### src/rtl/axi_lite_line_xfer_ctrl.sv
// rtl/axi_lite_line_xfer_ctrl.sv - cache-line refill/writeback sequencer over AXI4-Lite
//
// Purpose:
//    Runs one cache line as BEATS single-beat AXI4-Lite transactions, either reads
//    (refill) or writes (writeback). The module owns the beat counter and all channel
//    handshakes, and keeps at most one transaction outstanding.
//
// Optional feature macro: AXI_ERR_ABORT_EN
//    When defined, the first error response ends the line early and goes to DONE.
//    When undefined, an error is only recorded in o_err and every beat still runs.
//
// Ports:
//    clk, arst                      clock (rising edge), asynchronous active-high reset
//    i_start_rd / i_start_wr        start refill / writeback (sampled in IDLE, write wins)
//    i_base_addr                    line base address, captured at start
//    i_wdata                        write data for beat o_beat_idx, supplied by requester
//    o_beat_idx                     current beat index
//    o_rdata, o_rdata_vld           read data of the last accepted R beat, 1-cycle strobe
//    o_busy, o_done, o_err          not-IDLE, end-of-line pulse, sticky error response
//    m_ar*, m_r*, m_aw*, m_w*, m_b* AXI4-Lite master channels
module axi_lite_line_xfer_ctrl #(
   parameter int ADDR_W = 32,
   parameter int DATA_W = 32,
   parameter int BEATS  = 16
) (
   input  logic                       clk,
   input  logic                       arst,
   input  logic                       i_start_rd,
   input  logic                       i_start_wr,
   input  logic [ADDR_W-1:0]          i_base_addr,
   input  logic [DATA_W-1:0]          i_wdata,
   output logic [$clog2(BEATS)-1:0]   o_beat_idx,
   output logic [DATA_W-1:0]          o_rdata,
   output logic                       o_rdata_vld,
   output logic                       o_busy,
   output logic                       o_done,
   output logic                       o_err,
   output logic [ADDR_W-1:0]          m_araddr,
   output logic                       m_arvalid,
   input  logic                       m_arready,
   input  logic [DATA_W-1:0]          m_rdata,
   input  logic [1:0]                 m_rresp,
   input  logic                       m_rvalid,
   output logic                       m_rready,
   output logic [ADDR_W-1:0]          m_awaddr,
   output logic                       m_awvalid,
   input  logic                       m_awready,
   output logic [DATA_W-1:0]          m_wdata,
   output logic [DATA_W/8-1:0]        m_wstrb,
   output logic                       m_wvalid,
   input  logic                       m_wready,
   input  logic [1:0]                 m_bresp,
   input  logic                       m_bvalid,
   output logic                       m_bready
);

   localparam int CNT_W  = $clog2(BEATS);
   localparam int STRB_W = DATA_W / 8;
   localparam logic [CNT_W-1:0] LAST_IDX = CNT_W'(BEATS - 1);

`ifdef AXI_ERR_ABORT_EN
   localparam logic ABORT_EN = 1'b1;
`else
   localparam logic ABORT_EN = 1'b0;
`endif

   typedef enum logic [2:0] {
      IDLE,
      RD_AR,
      RD_R,
      WR_AWW,
      WR_B,
      DONE
   } state_t;

   state_t              state, state_nxt;
   logic [CNT_W-1:0]    cnt, cnt_nxt;
   logic [ADDR_W-1:0]   base, base_nxt;
   logic                aw_ok, aw_ok_nxt;
   logic                w_ok, w_ok_nxt;
   logic                err, err_nxt;
   logic [DATA_W-1:0]   rdata_q, rdata_nxt;
   logic                rvld_q, rvld_nxt;
   logic [ADDR_W-1:0]   beat_addr;
   logic                aw_done, w_done;
   logic                resp_err, line_end;

   // Address arithmetic is ADDR_W wide so a line crossing the top of the map wraps.
   assign beat_addr = base + (ADDR_W'(cnt) * ADDR_W'(STRB_W));

   assign m_araddr    = beat_addr;
   assign m_awaddr    = beat_addr;
   assign m_wdata     = i_wdata;
   assign m_wstrb     = '1;
   assign o_beat_idx  = cnt;
   assign o_rdata     = rdata_q;
   assign o_rdata_vld = rvld_q;
   assign o_err       = err;

   always_ff @(posedge clk or posedge arst) begin
      if (arst) begin
         state   <= IDLE;
         cnt     <= '0;
         base    <= '0;
         aw_ok   <= 1'b0;
         w_ok    <= 1'b0;
         err     <= 1'b0;
         rdata_q <= '0;
         rvld_q  <= 1'b0;
      end else begin
         state   <= state_nxt;
         cnt     <= cnt_nxt;
         base    <= base_nxt;
         aw_ok   <= aw_ok_nxt;
         w_ok    <= w_ok_nxt;
         err     <= err_nxt;
         rdata_q <= rdata_nxt;
         rvld_q  <= rvld_nxt;
      end
   end

   always_comb begin
      state_nxt = state;
      cnt_nxt   = cnt;
      base_nxt  = base;
      aw_ok_nxt = aw_ok;
      w_ok_nxt  = w_ok;
      err_nxt   = err;
      rdata_nxt = rdata_q;
      rvld_nxt  = 1'b0;
      m_arvalid = 1'b0;
      m_rready  = 1'b0;
      m_awvalid = 1'b0;
      m_wvalid  = 1'b0;
      m_bready  = 1'b0;
      o_busy    = (state != IDLE);
      o_done    = 1'b0;
      aw_done   = 1'b0;
      w_done    = 1'b0;
      resp_err  = 1'b0;
      line_end  = 1'b0;

      case (state)
         IDLE: begin
            // Writeback wins so a dirty victim leaves before the refill overwrites it.
            if (i_start_wr || i_start_rd) begin
               base_nxt  = i_base_addr;
               cnt_nxt   = '0;
               err_nxt   = 1'b0;
               aw_ok_nxt = 1'b0;
               w_ok_nxt  = 1'b0;
               state_nxt = i_start_wr ? WR_AWW : RD_AR;
            end
         end

         RD_AR: begin
            m_arvalid = 1'b1;
            if (m_arready) begin
               state_nxt = RD_R;
            end
         end

         RD_R: begin
            m_rready = 1'b1;
            if (m_rvalid) begin
               rdata_nxt = m_rdata;
               rvld_nxt  = 1'b1;
               resp_err  = (m_rresp != 2'b00);
               if (resp_err) begin
                  err_nxt = 1'b1;
               end
               line_end = (cnt == LAST_IDX) || (ABORT_EN && resp_err);
               if (line_end) begin
                  state_nxt = DONE;
               end else begin
                  cnt_nxt   = cnt + CNT_W'(1);
                  state_nxt = RD_AR;
               end
            end
         end

         WR_AWW: begin
            // AW and W complete independently; a flag remembers each finished half so
            // its valid drops while the other channel is still waiting.
            m_awvalid = !aw_ok;
            m_wvalid  = !w_ok;
            aw_done   = aw_ok || m_awready;
            w_done    = w_ok || m_wready;
            aw_ok_nxt = aw_done;
            w_ok_nxt  = w_done;
            if (aw_done && w_done) begin
               aw_ok_nxt = 1'b0;
               w_ok_nxt  = 1'b0;
               state_nxt = WR_B;
            end
         end

         WR_B: begin
            m_bready = 1'b1;
            if (m_bvalid) begin
               resp_err = (m_bresp != 2'b00);
               if (resp_err) begin
                  err_nxt = 1'b1;
               end
               line_end = (cnt == LAST_IDX) || (ABORT_EN && resp_err);
               if (line_end) begin
                  state_nxt = DONE;
               end else begin
                  cnt_nxt   = cnt + CNT_W'(1);
                  state_nxt = WR_AWW;
               end
            end
         end

         DONE: begin
            o_done    = 1'b1;
            cnt_nxt   = '0;
            state_nxt = IDLE;
         end

         default: begin
            state_nxt = IDLE;
         end
      endcase
   end

endmodule
### config.mk
export PLATFORM = ihp-sg13g2
export DESIGN_NAME = axi_lite_line_xfer_ctrl
export DESIGN_NICKNAME = d
export VERILOG_FILES = /design/src/rtl/axi_lite_line_xfer_ctrl.sv
export SDC_FILE = /design/constraint.sdc
export NUM_CORES = 1
export LEC_CHECK = 0
export ABC_AREA = 1
export BUFFER_PORTS_ARGS = -buffer_cell sg13g2_buf_4
export CORE_AREA = 18 18 138 141
export DETAILED_ROUTE_END_ITERATION = 8
export DIE_AREA = 0 0 156 159
export PLACE_DENSITY = 0.95
export SLEW_MARGIN = 25
export SYNTH_ARGS = -nofsm -noshare
export SYNTH_HDL_FRONTEND = slang
export SYNTH_SLANG_ARGS = --single-unit
### constraint.sdc
create_clock -name clk -period 5.82 [get_ports clk]
set_input_delay 0.291 -clock clk [delete_from_list [all_inputs] [get_ports clk]]
set_output_delay 0.291 -clock clk [all_outputs]
set_load 0.1 [all_outputs]
Word level (Yosys, flattened, before mapping)
Index checks and enable logic that the tools add are counted.
Storage, ports and cells
  output and inout bits: 145
  logic and storage cells: 74
  flip-flop bits (word level): 75
  bits of input ports: 109
Operators by class
  equality and inequality tests: 13
  reductions and logical operators: 19
  muxes and demuxes: 32
  $add $sub $neg: 2
Operators with widths (number)
  $add 32x6->32: 1
  $mux 3: 7
  $mux 4: 4
  $pmux 4 s4: 1
  $mux 1: 15
  $pmux 3 s5: 1
  $ne 2x2->1 const B: 7
  $eq 3x2->1 const B: 2
  $eq 3x3->1 const B: 2
  $reduce_and 2->1: 3
  $reduce_and 6->1: 1
  $reduce_bool 2->1: 3
  $reduce_bool 3->1: 2
  $reduce_and 5->1: 1
  $add 4x1->4 const B: 1
  $eq 4x4->1 const B: 1
  $pmux 1 s2: 2
  $reduce_and 4->1: 1
  $reduce_bool 4->1: 1
  $eq 3x1->1 const B: 1
  $logic_not 3->1: 1
  $logic_or 1x1->1: 3
  $pmux 1 s3: 1
  $logic_not 1->1: 2
  other kinds (2): 2

Depth between registers and ports, before layout
  word-level depth: 4
  mapped depth: 18
  gate-level depth less buffers: 17

Worst setup path after synthesis
Ideal clock, no wire load.
  path type: register -> output
  start point: register cnt[0] (netlist: o_beat_idx[0])
  end point: output port m_awaddr[29]
  path buffers: 1
  slack: 1636 ps
  arrival time: 3893 ps
  cell stages (with the launch flop): 17
  cells stage by stage: dfrbpq_1 -> nand2_2 -> o21ai_1 -> nand2_2 -> nand3_1 -> nand4_1 -> nor3_2 -> nand4_1 -> nor3_2 -> nand4_1 -> nor3_2 -> nand3_1 -> nor3_2 -> nand3_1 -> nor3_2 -> xor2_1 -> buf_1
Between the ends
  longest elaborated chain between the ends: 1
RTL lines
  start, declared: RTL line 77  | logic [CNT_W-1:0] cnt, cnt_nxt;
  start signal, assigned: RTL line 112  | cnt <= cnt_nxt;
  $add 32x6->32: RTL line 89  | assign beat_addr = base + (ADDR_W'(cnt) * ADDR_W'(STRB_W));
  end, declared: RTL line 45  | output logic [ADDR_W-1:0] m_awaddr,
Every way passes these cells.

Final worst setup path
  start point: register cnt[0] (netlist: o_beat_idx[0])
  end point: output port m_araddr[29]
Between the ends
  longest elaborated chain between the ends: 1
RTL lines
  $add 32x6->32: RTL line 89
  end, declared: RTL line 38  | output logic [ADDR_W-1:0] m_araddr,
Every way passes these cells.

==> metrics.txt <==
status=complete, but fails checks; violated checks=max-fanout violations; WL Metal2=9300 um; Hold Path Class=primary input to flop; arrival time worst endpoint=3620 ps; Syn Inst Count=407; Post-Syn Area=6870 um2; Max-Cap Viols=0; number of vias per cell=5.44; Static Leakage=395 nW; library cells used by synthesis=22; cts hold-fix bufs=0; Vias=3,056; Setup Skew=9.34 ps; ys flop type=dfrbpq_1; sequential share of power=30.3%; vias in the first global route=3,249; Max Clk Rate=256 MHz; Slew HR=84.2%; initial core utilization=47.5%; layout filler cell count=672; Clock Power Share=9.2%; number of setup violations in the final report=0; WL final=16,000 um; I/O Pins=254; PD cells=394 nW/um2; Critical Path End Type=output port; CP Launch Type=flop; Tot GR Track Use=8.82%; Cell Int Power=1.85 mW; first-pass GRT wire length=24,200 um; Net Sw Frac=51.1%; fin nets=668; post-synthesis sequential area ratio=53.5%; detailed placement HPWL=13,700 um; crit path max fanout=6; Clock Tree Root=buf_4; Inserted Clock Buffers=17; worst hold slack=122 ps; area grow syn2layout=39.7%; CTS tree=done; Final Hold Fails=0; Metal4 WL=189 um; H-tree level count=4; largest net degree at the start of global routing=17; die area=24,800 um2; Gate power share=60.5%; Die H=159 um; Psw=1.93 mW; Max Slew Vio Count=0; Worst Max-Slew Pin Slew=396 ps; GRT overflow=0; Final ANT Viol Nets=0; I/O Buffers=185; Worst EP required=5530 ps; first drt pass iteration count=4; synth warn=1; row count=32; TNS Setup=0 ps; max-fanout violation count=1; fin crit period=3910 ps; die width=156 um; WL/cell=28.6 um; post-CTS resize count=0; fin crit share=67.1%; Ant. Diodes=0; RSZ-0062 raised after global routing=false; Peak VDD IR=0.00498 V; Mean Syn Cell Area=16.9 um2; WL Metal3=6560 um; core area=14,500 um2; Layout Utilization=66.4%; share of layout cells above drive strength 1=37.5%; Initial DRC Count=165; Crit Path Category=flop to output port; Reg clk slew, reported paths=30 ps; CTS max path bufs=2; GP Congestion=0.570; Yosys reg bits=75; Clk Latency, worst-skew pair=330 ps; Num Clock Sinks=75; antenna violations before repair=0; DRC violations left=0; setup bufs post-CTS=0; n_taps=0
-- logic make-up after synthesis --
| family | share of synthesized area [%] |
|---|---|
| buffers and inverters | 11.3 |
| and+or+nand+nor | 13.0 |
| other | 0.106 |
| DFF | 53.5 |
| AOI/OAI and AO/OA | 5.91 |
| muxes | 12.4 |
| xor gates and xnor gates | 3.80 |
-- flip-flops by register name, summed over array words and instances (netlist names) --
signal and flops:
aw_ok 1, base 32, o_beat_idx 4, o_err 1, o_rdata 32, o_rdata_vld 1
state 3, w_ok 1
-- power by group through the flow --
| stage | Clock (mW) | Combinational, mW | Sequential (mW) |
|---|---|---|---|
| after floorplan | 0 | 1.38 | 1.53 |
| after global placement | 0 | 2.27 | 1.14 |
| after detailed placement | 0 | 2.29 | 1.15 |
| after CTS | 0.353 | 2.30 | 1.15 |
| after global routing | 0.377 | 2.37 | 1.17 |
| final | 0.347 | 2.29 | 1.14 |
-- metrics by stage --
| step | setup slack, ps | cell area (um2) | cells | power (mW) |
|---|---|---|---|---|
| 5_1_grt | 1580 | 9600 | 562 | 3.91 |
| 3_5_place_dp | 2280 | 9180 | 540 | 3.44 |
| 3_3_place_gp | 2530 | 9180 | 540 | 3.40 |
| 6_report | 1910 | 9600 | 562 | 3.78 |
| 4_1_cts | 1930 | 9600 | 562 | 3.80 |
| 2_1_floorplan | 1640 | 6890 | 410 | 2.91 |
-- per-layer routing --
metal   vias to the layer above  part of all wire [%]  GRT usage [%]
Metal1                     1621                     -              -
Metal2                     1393                    58           23.5
Metal3                       42                    41           12.8
Metal4                        0                   1.2          0.126
Metal5                        -                     0              0
-- cell usage in the layout, fill, tap and decap left out --
master,netlist,final
nor3_1,4,4
nor2_2,2,2
nand2b_1,3,3
nor2b_1,11,11
o21ai_1,33,33
mux2_1,47,47
nor2_1,24,24
and2_1,2,2
nand2_1,37,37
a22oi_1,1,1
nand3_1,12,12
dfrbpq_1,75,75
buf_4,0,186
nand4_1,3,3
xor2_1,6,6
a21oi_1,9,9
tiehi,1,4
xnor2_1,12,12
buf_8,0,16
nor3_2,5,5
a221oi_1,1,1
inv_1,39,44
nand2_2,2,2
buf_1,78,23
-- worst max-delay path: stages (launching register included) --
cell and delay, ps:
dfrbpq_1 250, nand2_2 90, o21ai_1 170, nand2_2 80, nand3_1 80, nand4_1 210
nor3_2 170, nand4_1 300, nor3_2 210, nand4_1 290, nor3_2 190, nand3_1 220
nor3_2 180, nand3_1 260, nor3_2 190, xor2_1 190, buf_4 210
-- area by class of cell --
| class | count | area (um2) | area share, % |
|---|---|---|---|
| flip-flops and latches | 75 | 3670 | 38.3 |
| inverters | 39 | 212 | 2.21 |
| repair buffers | 208 | 2850 | 29.7 |
| multi-input cells | 214 | 2410 | 25.1 |
| clock inverters | 5 | 27.2 | 0.284 |
| clock buffers | 17 | 392 | 4.08 |
| tie cells | 4 | 29.0 | 0.302 |
-- Yosys cell counts (3+ instances only) --
library cell,number,area share [%]
buf_1,78,8.2
dfrbpq_1,75,53
mux2_1,47,12
inv_1,39,3.1
nand2_1,37,3.9
o21ai_1,33,4.4
nor2_1,24,2.5
nand3_1,12,1.6
xnor2_1,12,2.5
nor2b_1,11,1.5
a21oi_1,9,1.2
xor2_1,6,1.3
nor3_2,5,1.2
nor3_1,4,0.53
nand2b_1,3,0.40
nand4_1,3,0.48
-- path summary, 6_finish.rpt --
| path | slack, ps | cells after the start | startpoint | end |
|---|---|---|---|---|
| setup reg to reg | 3920 | 8 | state[1]$_DFFE_PP0P_ | base[15]$_DFFE_PP0P_ |
| hold / removal | 120 | 3 | i_base_addr[27] | base[27]$_DFFE_PP0P_ |
| min in group asynchronous | 230 | 2 | arst | o_rdata[29]$_DFFE_PP0P_ |
| setup / recovery | 1910 | 16 | o_beat_idx[0]$_DFFE_PP0P_ | m_araddr[29] |
| max in group asynchronous | 4810 | 5 | arst | base[31]$_DFFE_PP0P_ |
| hold reg to reg | 300 | 2 | o_err$_DFFE_PP0P_ | o_err$_DFFE_PP0P_ |
Note: power is estimated with default switching activity, not from simulation.
